$ cat src/rtl/cascaded_counter.sv
// Chain of STAGES up-counters with per-stage limits, sequential or odometer cascade.
// Optional synchronous load path compiled in with CASCADED_COUNTER_LOAD_EN.
module cascaded_counter #(
    parameter int WIDTH  = 8,
    parameter int STAGES = 2
) (
    input  logic                      clk_i,
    input  logic                      rst_i,
    input  logic                      en_i,
    input  logic                      clear_i,
    input  logic                      mode_i,
    input  logic [STAGES*WIDTH-1:0]   limits_i,
`ifdef CASCADED_COUNTER_LOAD_EN
    input  logic                      load_i,
    input  logic [STAGES*WIDTH-1:0]   load_value_i,
`endif
    output logic [STAGES*WIDTH-1:0]   count_o,
    output logic                      done_o,
    output logic                      wrap_o
);

    logic [STAGES-1:0][WIDTH-1:0] count_p0;
    logic [STAGES-1:0][WIDTH-1:0] limit;
    logic [STAGES-1:0][WIDTH-1:0] next_value;
    logic [STAGES-1:0]            full;
    logic                         all_full;
    logic                         found;
    logic                         carry;
    logic                         wrap_p0;

    // Stage 0 lives in the most-significant slice of the packed buses.
    always_comb begin
        limit   = '0;
        full    = '0;
        count_o = '0;
        for (int k = 0; k < STAGES; k++) begin
            limit[k] = limits_i[(STAGES-1-k)*WIDTH +: WIDTH];
            full[k]  = count_p0[k] >= limit[k];
            count_o[(STAGES-1-k)*WIDTH +: WIDTH] = count_p0[k];
        end
    end

    assign all_full = &full;
    assign done_o   = all_full;
    assign wrap_o   = wrap_p0;

    // A full stage never increments, so the +1 cannot overflow.
    always_comb begin
        next_value = count_p0;
        found      = 1'b0;
        carry      = 1'b1;
        for (int k = 0; k < STAGES; k++) begin
            if (mode_i) begin
                if (carry)
                    next_value[k] = full[k] ? '0 : count_p0[k] + WIDTH'(1);
                carry = carry & full[k];
            end else if (!all_full && !found && !full[k]) begin
                next_value[k] = count_p0[k] + WIDTH'(1);
                found         = 1'b1;
            end
        end
        if (!mode_i && all_full)
            next_value = '0;
    end

`ifdef CASCADED_COUNTER_LOAD_EN
    logic [STAGES-1:0][WIDTH-1:0] load_value;

    always_comb begin
        load_value = '0;
        for (int k = 0; k < STAGES; k++)
            load_value[k] = load_value_i[(STAGES-1-k)*WIDTH +: WIDTH];
    end
`endif

    // p0: counter state and wrap pulse
    always_ff @(posedge clk_i or posedge rst_i) begin
        if (rst_i) begin
            count_p0 <= '0;
            wrap_p0  <= 1'b0;
        end else if (clear_i) begin
            count_p0 <= '0;
            wrap_p0  <= 1'b0;
`ifdef CASCADED_COUNTER_LOAD_EN
        end else if (load_i) begin
            count_p0 <= load_value;
            wrap_p0  <= 1'b0;
`endif
        end else if (en_i) begin
            count_p0 <= next_value;
            wrap_p0  <= all_full;
        end else begin
            wrap_p0  <= 1'b0;
        end
    end

endmodule

$ cat config.mk
export PLATFORM = ihp-sg13g2
export DESIGN_NAME = cascaded_counter
export DESIGN_NICKNAME = d
export VERILOG_FILES = /design/src/rtl/cascaded_counter.sv
export SDC_FILE = /design/constraint.sdc
export NUM_CORES = 1
export LEC_CHECK = 0
export BUFFER_PORTS_ARGS = -buffer_cell sg13g2_buf_2
export CAP_MARGIN = 20
export CORE_UTILIZATION = 57
export CTS_CLUSTER_DIAMETER = 80
export CTS_CLUSTER_SIZE = 4
export DETAILED_ROUTE_END_ITERATION = 6
export GPL_TIMING_DRIVEN = 0
export HOLD_SLACK_MARGIN = 0.1
export PLACE_DENSITY = 0.84
export SYNTH_ARGS = -nofsm -noshare
export SYNTH_HDL_FRONTEND = slang
export SYNTH_SLANG_ARGS = --single-unit
$ cat constraint.sdc
create_clock -name clk_i -period 2.18 [get_ports clk_i]
set_clock_uncertainty 0.1 [all_clocks]
set_input_delay 0.218 -clock clk_i [delete_from_list [all_inputs] [get_ports clk_i]]
set_output_delay 0.218 -clock clk_i [all_outputs]
set_load 0.01 [all_outputs]
==> results by stage, run 1 <==
Global route:
- The layer carrying the most global-route usage is Metal2.
- Global routing used 7.77% of the available tracks.
- The Metal2 routing resource usage after global routing is 21.0%.
- Global routing finished with a remaining overflow of 0.
- In the global route stage, Metal3 resource usage came out at 11.2%.
- The initial antenna violation count is 0.
- The first global-routing pass estimated 8010 um of wire.
- For this run, global-route usage on Metal4 was measured as 0.158%.
- The number of global-route vias before repair was 1,288.
- The largest net degree at the start of global routing is 9.

Pwr:
- The share of total power dissipated in combinational logic is 9.5%.
- The highest ir drop seen on vdd is 1.45 mV.
- The leakage power total is 79.8 nW.
- The switching power total is 111 uW.
- Cell internal power was estimated by the tool at 503 uW.
- The clock network is responsible for 20.5% of the overall power.
- The relative contribution of sequential cells to total power is 70.1%.
- Net switching is 18.1% of the power.
- The total power is 615 uW.
- The total power divided by cell area is 229 mW/mm2.

Finish:
- After the flow finishes, the layout carries non-filler instances totaling 217.
- The number of antenna diodes in the final layout is 0.
- The area taken by flip-flops and latches is 833 um2.
- In the final layout, the multi-input gates occupy 0.00126 mm2.
- The utilization after layout is 71.5%.
- Counting the fill cells in the layout gives 191.
- The share of layout cells above drive strength 1 is 24.0%.
- The area overhead of the layout relative to synthesis is 20.1%.
- In the final design database the tool counted 237 nets.

Setup path:
- In this design, the stage delay of the slowest critical-path cell is 0.29 ns.
- The cell type of the slowest stage on the worst timing path is o21ai_1.
- The critical path launch point type is a flip-flop.
- STA puts the critical path data required time at 1.86 ns.
- Along the worst path, the maximum fanout reaches 8.
- The signal on the critical path passes through xor2_1 -> a221oi_1 -> a221oi_1 -> o21ai_1 -> buf_2 -> buf_1 -> and2_1 -> buf_2.
- The critical path class is reg -> out.
- The endpoint class of the critical path is a primary output.
- At the worst endpoint, the arrival time is 1.67 ns.

Route:
- The number of iterations in the first detailed-routing pass is 4.
- In the routed design, unresolved DRC markers number 0.
- The wire length reported by the detailed router is 4970 um.
- The detail route stage leaves a number of antenna-violating nets equal to 0.
- After detailed routing, the average wire length per cell comes to 22.9 um.
- The detailed router placed 1,338 vias in this run.
- The number of vias per cell after detailed routing is 6.17.
- The detailed router finished its first iteration with 80 violations.

STA:
- The number of failing hold endpoints at the final stage is 0.
- The clock period could shrink to 1.98 ns.
- Summed over all failing endpoints, the final setup total negative slack is 0 ns.
- Setup repair after global routing left no endpoint under its margin.
- For the pin with the worst max-slew slack, the measured transition is 0.280 ns.
- The number of max-fanout violations in the final report was 0.
- In the finished design, the share of the clock period the worst path needs comes to 91.0%.
- The maximum clock frequency is 504 MHz.
- The max-slew violation count is 0.
- Measured against its own limit, the worst slew margin works out to 88.8%.
- Setup violations remaining at the end of the flow were counted as 0.
- The worst hold slack after final layout is 0.148 ns.

Clock network:
- The tree built by TritonCTS fans out to 17 sinks.
- The total CTS buffers is 5.
- The clock insertion delay at the later pin of the skew report is 0.19 ns.
- The maximum buffer depth of the clock tree is 2.
- The total number of H-tree levels is 2.
- TritonCTS built the clock tree.
- Clock-pin slew was measured on the worst setup and hold paths at 0.06 ns.
- Hold repair after CTS inserted 0 buffers.
- The post-CTS setup buffer count is 0.
- The tree is rooted in a buf_2.
- Once the clock tree was built, the resizer swapped 0 gates to a different size.

Placement:
- At the end of routability-driven placement, the weighted congestion stood at 0.508.
- The detailed-placement wirelength estimate is 4020 um.
- The post-placement cell count is 209.
- The count of input and output buffers is 37.

Logic synthesis:
- Counting distinct cell types in the post-synthesis netlist gives 32.
- After synthesis, flip-flops and latches occupy 37.3% of the total area.
- The number of nets produced by synthesis is 186.
- For this run, the leading register cell type out of synthesis is dfrbpq_1.
- The library cell occupying the most area in the post-synthesis netlist is dfrbpq_1.
- The post-synthesis cell area is 0.00223 mm2.
- Synthesis handed over a netlist of 165 instances.
- The fraction of synthesized cell area taken by the top area cell type is 37.3%.
- Averaged over all synthesized cells, the footprint is 13.5 um2.
- The commonest cells after synthesis are 17 x dfrbpq_1, 17 x o21ai_1, 14 x nand2b_1, 14 x nor2_1.
- The total of flip-flops plus latches after synthesis is 17.
- For this run, the number of Yosys warnings is 1.
- After synthesis, the cell types taking the most area are dfrbpq_1 37%, o21ai_1 6.9%, nand2b_1 5.7%.

Floorplan:
- Pin placement for this block handled 39 I/O pins.
- The core footprint is 0.00374 mm2.
- The number of tap cells added at floorplan is 0.
- The floorplan die height is 97.5 um.
- The die area is 0.00952 mm2.
- The horizontal die dimension is 97.5 um.
- The starting utilization of the core area is 59.5%.
- Row generation in the floorplan step produced 16 rows.

Worst hold path:
- The class of the most critical hold timing path is in -> reg.

Outcome:
- The flow ran to the end, and the final reports show no timing, DRC or antenna violations.

Run:
- The max-capacitance violation count is 0.
critical path: cells and delay by family (launching register included):
| family | cells | cell delay, ns |
|---|---|---|
| AOI/OAI and AO/OA | 3 | 0.56 |
| buffers and inverters | 3 | 0.42 |
| DFF | 1 | 0.25 |
| and+or+nand+nor | 1 | 0.14 |
| xor gates and xnor gates | 1 | 0.12 |
sequential cells by signal, summed over array words and instances, names as in the netlist:
register  count
count_o      16
wrap_o        1
path summary, 6_finish.rpt:
kind / cells past startpoint / slack (ns) / startpoint / endpoint
max: 8 / 0.20 / count_o[2] / done_o
min: 3 / 0.15 / clear_i / count_o[0]
max reg2reg: 9 / 0.41 / count_o[9] / count_o[13]
min reg2reg: 2 / 0.26 / count_o[3] / count_o[3]
max in group asynchronous: 3 / 1.49 / rst_i / count_o[10]
min in group asynchronous: 2 / 0.17 / rst_i / count_o[9]
placed cells by master (no fill, tap or decap), drive strengths merged, types with 3 or more instances in the layout:
| cell type | instances |
|---|---|
| nand2b | 15 |
| buf | 54 |
| a21oi | 12 |
| nor2 | 14 |
| nor4 | 3 |
| dfrbpq | 17 |
| a221oi | 5 |
| inv | 18 |
| nand2 | 11 |
| o21ai | 17 |
| nand3 | 10 |
| or4 | 4 |
| and2 | 4 |
| a21o | 6 |
| nor2b | 13 |
per-stage QoR:
step,worst slack [ns],area (um2)
finish,0.195,2680
global route,0.0755,2680
CTS,0.223,2680
detailed placement,0.408,2620
global placement,0.604,2570
floorplan,0.811,2230
cell type report:
cell class / instances / area share, %
clock inverters: 3 / 0.610
multi-input cells: 128 / 46.9
flip-flops and latches: 17 / 31.1
inverters: 15 / 3.32
plain buffers: 5 / 1.96
clock buffers: 5 / 1.69
repair buffers: 44 / 14.4
power groups by stage:
| stage | Clock (mW) | Sequential, mW | Combinational [mW] |
|---|---|---|---|
| 6_report | 0.126 | 0.430 | 0.0581 |
| 5_1_grt | 0.139 | 0.430 | 0.0642 |
| 4_1_cts | 0.128 | 0.430 | 0.0581 |
| 3_5_place_dp | 0 | 0.438 | 0.0578 |
| 3_3_place_gp | 0 | 0.437 | 0.0533 |
| 2_1_floorplan | 0 | 0.438 | 0.0299 |
routing by layer:
layer | vias up | wire length, um | part of all wire [%]
Metal1 | 684 | - | -
Metal2 | 585 | 2490 | 50
Metal3 | 67 | 2110 | 42
Metal4 | 2 | 367 | 7.4
Metal5 | - | 0 | 0
logic make-up (layout without fill, tap and decap cells):
group           Yosys count  count (layout)  synth area share, %
buf+inv                  20              72                 6.35
simple gates             83              83                 34.1
mux                       1               1                0.814
compound gates           41              41                 19.4
xor+xnor                  3               3                 1.95
flops                    17              17                 37.3
Power figures use the tool's default switching activity.
==> inputs of run 2 (changes only) <==
--- a/config.mk
+++ b/config.mk
@@ -5,15 +5,16 @@
 export SDC_FILE = /design/constraint.sdc
 export NUM_CORES = 1
 export LEC_CHECK = 0
+export ABC_AREA = 1
 export BUFFER_PORTS_ARGS = -buffer_cell sg13g2_buf_2
 export CAP_MARGIN = 20
-export CORE_UTILIZATION = 57
+export CORE_UTILIZATION = 58
 export CTS_CLUSTER_DIAMETER = 80
 export CTS_CLUSTER_SIZE = 4
 export DETAILED_ROUTE_END_ITERATION = 6
 export GPL_TIMING_DRIVEN = 0
 export HOLD_SLACK_MARGIN = 0.1
-export PLACE_DENSITY = 0.84
+export PLACE_DENSITY = 0.85
 export SYNTH_ARGS = -nofsm -noshare
 export SYNTH_HDL_FRONTEND = slang
 export SYNTH_SLANG_ARGS = --single-unit
==> run 2 against run 1 <==
Compared with the run above: combinational power rose by 43%; final area is 3.7% higher; count of clock-buffer cells in the layout unchanged; synthesized area rose by 3.7%; sequential share of layout area down 1.1 points.
==> results by stage, run 2 <==
Outcome:
- Outcome: finished, final reports clean (unchanged).

Setup path:
- The critical path class is reg -> out (unchanged).
- The data arrival time at the worst-slack endpoint is 1.27 ns (was 1.67 ns).
- The critical-path maximum fanout came to 5 (was 8).
- The endpoint class of the critical path is a primary output (unchanged).
- The critical path launch point type is a flip-flop (unchanged).
- The required time of the critical path was 1.86 ns (about the same).

Clock network:
- The clock insertion delay at the later pin of the skew report is 0.20 ns (was 0.19 ns).
- The clock-pin slew reported for the worst setup and hold paths after clock tree synthesis is 0.06 ns (about the same).
- The total CTS buffers was 5 (unchanged).
- The total number of H-tree levels is 2 (unchanged).
- The clock sink total is 17 (unchanged).
- The clock root buffer is buf_2 (unchanged).
- The clock tree from TritonCTS is built (unchanged).
- The maximum buffer depth of the clock tree is 2 (unchanged).

Global route:
- The number of global-route vias before repair is 1,345 (was 1,288).
- The global-route usage over all layers is 7.48% (was 7.77%).
- The initial antenna violation count is 0 (unchanged).
- The global-route wire length before repair is 7860 um (was 8010 um).
- The total grt overflow came to 0 (unchanged).
- The largest net degree at the start of global routing was 9 (unchanged).

Finish:
- The post-route cell area is 0.00278 mm2 (was 0.00268 mm2).
- The share of layout cells above drive strength 1 was 24.2% (was 24.0%).
- The count of antenna diodes in the layout was 0 (unchanged).
- The most common cell after layout, fill and taps aside is nand2_1 (was buf_2).
- The number of filler cells placed in the layout came to 210 (was 191).
- The net count reported at finish came to 268 (was 237).
- The area overhead of the layout relative to synthesis is 20.1% (about the same).
- Top library cells by usage in the layout, fill and taps aside: 48 x nand2_1, 42 x buf_2, 29 x inv_1 (was 43 x buf_2, 17 x o21ai_1, 17 x dfrbpq_1).
- The number of flip-flops under the largest register name is 16 (unchanged).
- The number of standard cells in the layout, taps in and fillers out is 248 (was 217).
- The utilization after layout is 73.0% (was 71.5%).

Pwr:
- The highest ir drop seen on vdd was 2.20 mV (was 1.45 mV).
- The leakage power total is 75.2 nW (was 79.8 nW).
- The total power is 656 uW (was 615 uW).
- The total power divided by cell area was 236 mW/mm2 (was 229 mW/mm2).

Floorplan:
- The starting utilization of the core area is 60.8% (was 59.5%).
- The core footprint was 0.00380 mm2 (was 0.00374 mm2).
- The floorplan die height is 98.2 um (was 97.5 um).
- The horizontal die dimension is 98.2 um (was 97.5 um).
- The number of tap cells added at floorplan was 0 (unchanged).
- The row count is 16 (unchanged).
- The die area was 0.00963 mm2 (was 0.00952 mm2).
- The number of top-level pins is 39 (unchanged).

Route:
- The number of iterations in the first detailed-routing pass is 4 (unchanged).
- The highest metal layer with signal wires is Metal4.
- The remaining design rule violation count is 0 (unchanged).
- The number of routed nets with antenna violations came to 0 (unchanged).
- The per-cell routed wire length is 19.3 um (was 22.9 um).
- The wire length reported by the detailed router came to 4780 um (was 4970 um).
- The total routed wire length on the Metal2 layer is 2480 um (was 2490 um).
- The routed wire length on Metal3 came to 2170 um (was 2110 um).
- The length of routed Metal4 wiring is 129 um (was 367 um).
- The detailed router's first-iteration violation count was 54 (was 80).
- The via count came to 1,358 (was 1,338).
- The number of vias per cell after detailed routing is 5.48 (was 6.17).

STA:
- The number of max-fanout violations in the final report is 0 (unchanged).
- The post-layout worst setup margin is 0.594 ns (was 0.195 ns).
- The max-slew violation count was 0 (unchanged).
- The maximum clock frequency is 630 MHz (was 504 MHz).
- The actual slew at the worst max-slew pin is 0.247 ns (was 0.280 ns).
- The worst hold slack after final layout came to 0.171 ns (was 0.148 ns).
- The total negative slack was 0 ns (unchanged).
- The minimum clock period after layout is 1.59 ns (was 1.98 ns).
- The part of the cycle the worst path needs is 72.8% (was 91.0%).
- The number of setup violations in the final report is 0 (unchanged).
- The normalized max-slew margin is 90.2% (was 88.8%).
- Setup repair after global routing missed its margin: no (unchanged).
- The number of failing hold endpoints at the final stage came to 0 (unchanged).

Logic synthesis:
- The fraction of synthesized cell area taken by the top area cell type is 36.0% (was 37.3%).
- Cell types occupying the most area after synthesis: dfrbpq_1 36%, nand2_1 15%, nand3_1 9.8% (was dfrbpq_1 37%, o21ai_1 6.9%, nand2b_1 5.7%).
- The post-synthesis cell area is 0.00231 mm2 (was 0.00223 mm2).
- The primary flip-flop cell chosen by synthesis mapping is dfrbpq_1 (unchanged).
- The total of flip-flops plus latches after synthesis is 17 (unchanged).
- Top cells by instance count after synthesis: 48 x nand2_1, 26 x inv_1, 25 x nand3_1 (was 17 x dfrbpq_1, 17 x o21ai_1, 14 x nand2b_1, 14 x nor2_1).
- The gate count of the mapped netlist is 195 (was 165).
- By instance count, the leading cell after synthesis is nand2_1.
- The number of nets produced by synthesis is 216 (was 186).
- The part of the Yosys area used for sequential elements was 36.0% (was 37.3%).
- The synthesized area per cell is 11.9 um2 (was 13.5 um2).
- The library cell occupying the most area in the post-synthesis netlist is dfrbpq_1 (unchanged).
- The warning count from the yosys run was 1 (unchanged).
- The count of distinct cell types in the synthesized netlist is 19 (was 32).

Worst hold path:
- The class of the most critical hold timing path is in -> async (was in -> reg).

Placement:
- The worst slack at placement is 0.591 ns (was 0.408 ns).
- The post-placement cell count came to 239 (was 209).
- The count of input and output buffers is 37 (unchanged).
- The instance area after placement was 0.00270 mm2 (was 0.00262 mm2).
- The final RePlAce weighted congestion is 0.473 (was 0.508).
- The detailed-placement wirelength estimate is 3830 um (was 4020 um).

Run:
- The max-capacitance violation count is 0 (unchanged).
-- run 2: cell types whose count changed after synthesis, moves of 8 or more --
| cell | before | now |
|---|---|---|
| nand2_1 | 11 | 48 |
| nand2b_1 | 14 | 6 |
| inv_1 | 13 | 26 |
| nor2b_1 | 13 | 3 |
| o21ai_1 | 17 | 2 |
| nand3_1 | 10 | 25 |
| nor2_1 | 14 | 24 |
| nand2_2 | 0 | 8 |
-- run 2: worst max-delay path: stages, from the launching register on --
cell,delay (ns)
dfrbpq_1,0.26
nor2_2,0.07
a21oi_2,0.06
nand2_1,0.05
nand2_1,0.04
nand2_1,0.06
nand2_1,0.05
nand2_2,0.05
nand2_2,0.04
nand2_2,0.06
nand2_1,0.04
nand3_1,0.15
inv_1,0.06
buf_2,0.09
-- run 2: power by group --
part | switching (mW) | total (mW) | internal, mW
registers | 0.0106 | 0.444 | 0.433
clock network | 0.0790 | 0.129 | 0.0498
logic | 0.0455 | 0.0832 | 0.0376
total | 0.135 | 0.656 | 0.521
-- run 2: routing by layer --
| metal | vias to the layer above | GRT usage (%) |
|---|---|---|
| Metal1 | 733 | - |
| Metal2 | 597 | 19.0 |
| Metal3 | 28 | 11.8 |
| Metal4 | 0 | 0 |
| Metal5 | - | 0 |
-- run 2: cell families after synthesis --
family                 after synthesis  synth area share (%)
XOR/XNOR                             7                  4.39
flip-flops                          17                  36.0
buffers and inverters               30                  7.37
AO/OA/AOI/OAI                       14                  6.58
AND/OR/NAND/NOR                    127                  45.7
-- run 2: path summary, 6_finish.rpt --
check	slack [ns]	from	cells past startpoint	endpoint
min in group clk_i	0.18	clear_i	4	count_o[11]
max in group asynchronous	1.49	rst_i	3	count_o[11]
hold / removal	0.17	rst_i	2	count_o[4]
hold reg to reg	0.25	count_o[3]	2	count_o[3]
setup reg to reg	0.61	count_o[8]	15	count_o[7]
setup / recovery	0.59	count_o[8]	13	done_o
-- run 2: final cells by class --
type / count / area [um2] / area share (%)
Buffer: 2 / 14.5 / 0.523
Clock buffer: 5 / 45.4 / 1.63
Clock inverter: 3 / 16.3 / 0.588
Inverter: 28 / 156 / 5.62
Multi-Input combinational cell: 148 / 1310 / 47.2
Sequential cell: 17 / 833 / 30.0
Timing Repair Buffer: 45 / 403 / 14.5
-- run 2: timing repair --
action	CTS	global route
hold buffers	0	1
gates resized for setup	0	0
endpoints found under the hold margin	0	1
setup buffers	0	0
==> inputs of run 3 (changes only) <==
--- a/config.mk
+++ b/config.mk
@@ -8,13 +8,13 @@
 export ABC_AREA = 1
 export BUFFER_PORTS_ARGS = -buffer_cell sg13g2_buf_2
 export CAP_MARGIN = 20
-export CORE_UTILIZATION = 58
+export CORE_UTILIZATION = 48
 export CTS_CLUSTER_DIAMETER = 80
 export CTS_CLUSTER_SIZE = 4
 export DETAILED_ROUTE_END_ITERATION = 6
 export GPL_TIMING_DRIVEN = 0
 export HOLD_SLACK_MARGIN = 0.1
-export PLACE_DENSITY = 0.85
+export PLACE_DENSITY = 0.75
 export SYNTH_ARGS = -nofsm -noshare
 export SYNTH_HDL_FRONTEND = slang
 export SYNTH_SLANG_ARGS = --single-unit
==> constraint.sdc (replaced) <==
create_clock -name clk_i -period 1.4 [get_ports clk_i]
set_clock_uncertainty 0.1 [all_clocks]
set_input_delay 0.14 -clock clk_i [delete_from_list [all_inputs] [get_ports clk_i]]
set_output_delay 0.14 -clock clk_i [all_outputs]
set_load 0.01 [all_outputs]
==> run 3 against run 2 <==
Compared with the run above: final cell count up 9.7%; first-iteration DRC count grew 46%; die area rose by 13%; critical path type is now reg -> reg; non-clock buffer count is 24 higher; global-route usage down 1.0 points; sequential share of layout area fell by 3.0 points; flip-flop and latch count unchanged.
==> results by stage, run 3 (synthesis gave the netlist of run 2 again) <==
Finish:
- The count of antenna diodes in the layout is 0 (unchanged).
- The share of layout cells above drive strength 1 is 37.9% (was 24.2%).
- The area overhead of the layout relative to synthesis is 35.6% (was 20.1%).
- The number of filler cells placed in the layout is 237 (was 210).
- The number of flip-flops under the largest register name is 16 (unchanged).
- The net count reported at finish was 292 (was 268).
- Top library cells by usage in the layout, fill and taps aside: 45 x buf_2, 33 x nand2_1, 28 x inv_1 (was 48 x nand2_1, 42 x buf_2, 29 x inv_1).
- The most common cell after layout, fill and taps aside is buf_2 (was nand2_1).
- The number of standard cells in the layout, taps in and fillers out is 272 (was 248).

STA:
- Setup repair after global routing missed its margin: yes (was no).
- The worst hold slack after final layout is 0.110 ns (was 0.171 ns).
- The part of the cycle the worst path needs is 98.6%.
- The number of max-fanout violations in the final report was 0 (unchanged).
- The number of setup violations in the final report is 0 (unchanged).
- The smallest clock period supported by the final layout is computed as 1.38 ns.
- The max-slew violation count is 0 (unchanged).
- Derived from the worst setup path, the maximum achievable clock frequency is 724 MHz.
- The post-layout worst setup margin came to 0.0195 ns (was 0.594 ns).
- The number of failing hold endpoints at the final stage is 0 (unchanged).
- The actual slew at the worst max-slew pin is 0.237 ns (was 0.247 ns).
- The normalized max-slew margin is 90.6% (was 90.2%).

Floorplan:
- The number of top-level pins was 39 (unchanged).
- The number of tap cells added at floorplan is 0 (unchanged).
- The floorplan die height is 104 um (was 98.2 um).
- The die area is 0.0109 mm2 (was 0.00963 mm2).
- The core footprint came to 0.00444 mm2 (was 0.00380 mm2).
- The starting utilization of the core area is 52.1% (was 60.8%).
- The horizontal die dimension is 104 um (was 98.2 um).
- The row count is 17 (was 16).

Global route:
- The largest net degree at the start of global routing came to 9 (unchanged).
- The number of global-route vias before repair is 1,417 (was 1,345).
- The initial antenna violation count is 0 (unchanged).
- The global-route usage over all layers is 6.45% (was 7.48%).
- The global-route wire length before repair came to 7880 um (was 7860 um).
- The total grt overflow is 0 (unchanged).

Clock network:
- The total number of H-tree levels was 2 (unchanged).
- The maximum buffer depth of the clock tree is 2 (unchanged).
- The clock tree from TritonCTS is built (unchanged).
- The clock insertion delay at the later pin of the skew report is 0.20 ns (about the same).
- The clock sink total is 17 (unchanged).
- The clock-pin slew reported for the worst setup and hold paths after clock tree synthesis is 0.06 ns (about the same).
- The clock root buffer is buf_2 (unchanged).
- The total CTS buffers is 5 (unchanged).

Route:
- The detailed router's first-iteration violation count is 79 (was 54).
- The number of routed nets with antenna violations is 0 (unchanged).
- The remaining design rule violation count was 0 (unchanged).
- The via count is 1,418 (was 1,358).
- The number of vias per cell after detailed routing was 5.21 (was 5.48).
- The wire length reported by the detailed router is 5110 um (was 4780 um).
- The number of iterations in the first detailed-routing pass came to 4 (unchanged).
- The per-cell routed wire length came to 18.8 um (was 19.3 um).

Placement:
- The worst slack at placement came to -0.128 ns (was 0.591 ns).
- The final RePlAce weighted congestion is 0.497 (was 0.473).
- The detailed-placement wirelength estimate is 3690 um (was 3830 um).
- The count of input and output buffers is 37 (unchanged).
- The post-placement cell count came to 239 (unchanged).

Pwr:
- The highest ir drop seen on vdd is 3.74 mV (was 2.20 mV).
- The total power divided by cell area is 339 mW/mm2 (was 236 mW/mm2).
- The total power came to 1.06 mW (was 656 uW).
- The leakage power total is 97.7 nW (was 75.2 nW).

Setup path:
- The data arrival time at the worst-slack endpoint is 1.37 ns (was 1.27 ns).
- The critical path class is reg -> reg (was reg -> out).
- The critical path launch point type was a flip-flop (unchanged).
- The endpoint class of the critical path is a flip-flop (was primary output).
- The required time of the critical path is 1.39 ns (was 1.86 ns).
- The critical-path maximum fanout is 8 (was 5).

Run:
- The max-capacitance violation count is 0 (unchanged).

Outcome:
- Outcome: finished, final reports clean (unchanged).

Worst hold path:
- The class of the most critical hold timing path is in -> async (unchanged).
==> run 3: changes by cell type in the layout (fill, tap and decap cells not counted), sizes merged <==
cell,previous run,this run
dlygate4sd3,1,2
buf,51,74
==> run 3: critical path: stages, from the launching register on <==
cell      delay [ns]
dfrbpq_2        0.22
nand2b_1        0.07
nand2_1         0.05
nand3_1         0.08
nand2_1         0.06
nand2_2         0.05
nand2_2         0.03
nand2_2         0.04
a21oi_2         0.09
nand3_1         0.11
buf_2           0.11
nand2_2         0.04
buf_8           0.09
nor2_1          0.03
nand2_1         0.03
nand2_1         0.06
==> run 3: repair_timing <==
action,4_1_cts,5_1_grt
setup buffers,9,14
endpoints found under the setup margin,17,18
cloned,0,0
endpoints found under the hold margin,4,0
pin swaps,3,8
hold buffers,2,0
gates resized for setup,13,30
==> run 3: cell type report <==
cell class | count | area (um2) | share of cell area, %
repair buffers | 69 | 639 | 20.4
flip-flops and latches | 17 | 847 | 27.0
multi-input cells | 148 | 1420 | 45.2
inverters | 28 | 158 | 5.03
clock inverters | 3 | 16.3 | 0.521
plain buffers | 2 | 14.5 | 0.463
clock buffers | 5 | 45.4 | 1.45
==> run 3: report_power, final <==
part | total [mW] | internal [mW] | switching [mW]
combinational | 0.174 | 0.0821 | 0.0916
clock | 0.198 | 0.0775 | 0.120
sequential | 0.693 | 0.680 | 0.0138
total | 1.06 | 0.839 | 0.226
==> run 3: final timing paths <==
check	startpoint	end	slack (ns)	cells past startpoint
setup / recovery	count_o[1]	count_o[7]	0.02	15
hold / removal	rst_i	count_o[9]	0.11	2
setup reg to reg	count_o[1]	count_o[7]	0.02	15
hold reg to reg	count_o[11]	count_o[11]	0.24	2
max in group asynchronous	rst_i	count_o[1]	0.52	4
min in group clk_i	mode_i	count_o[12]	0.17	6
==> run 3: metal layers <==
metal   up-vias  routed length [um]  global-route usage, %
Metal1      781                   -                      -
Metal4        0                 111                      0
Metal5        -                   0                      0
Metal2      613                2620                   14.7
Metal3       24                2380                   11.5
==> run 3: through the flow <==
| stage | area (um2) | utilization, % | setup TNS [ns] |
|---|---|---|---|
| 6_report | 3140 | 70.6 | 0 |
| 5_1_grt | 3140 | 70.6 | -1.43 |
| 4_1_cts | 2900 | 65.4 | 0 |
| 3_5_place_dp | 2700 | 60.8 | -1.60 |
| 3_3_place_gp | 2650 | 59.6 | -0.558 |
| 2_1_floorplan | 2310 | - | 0 |
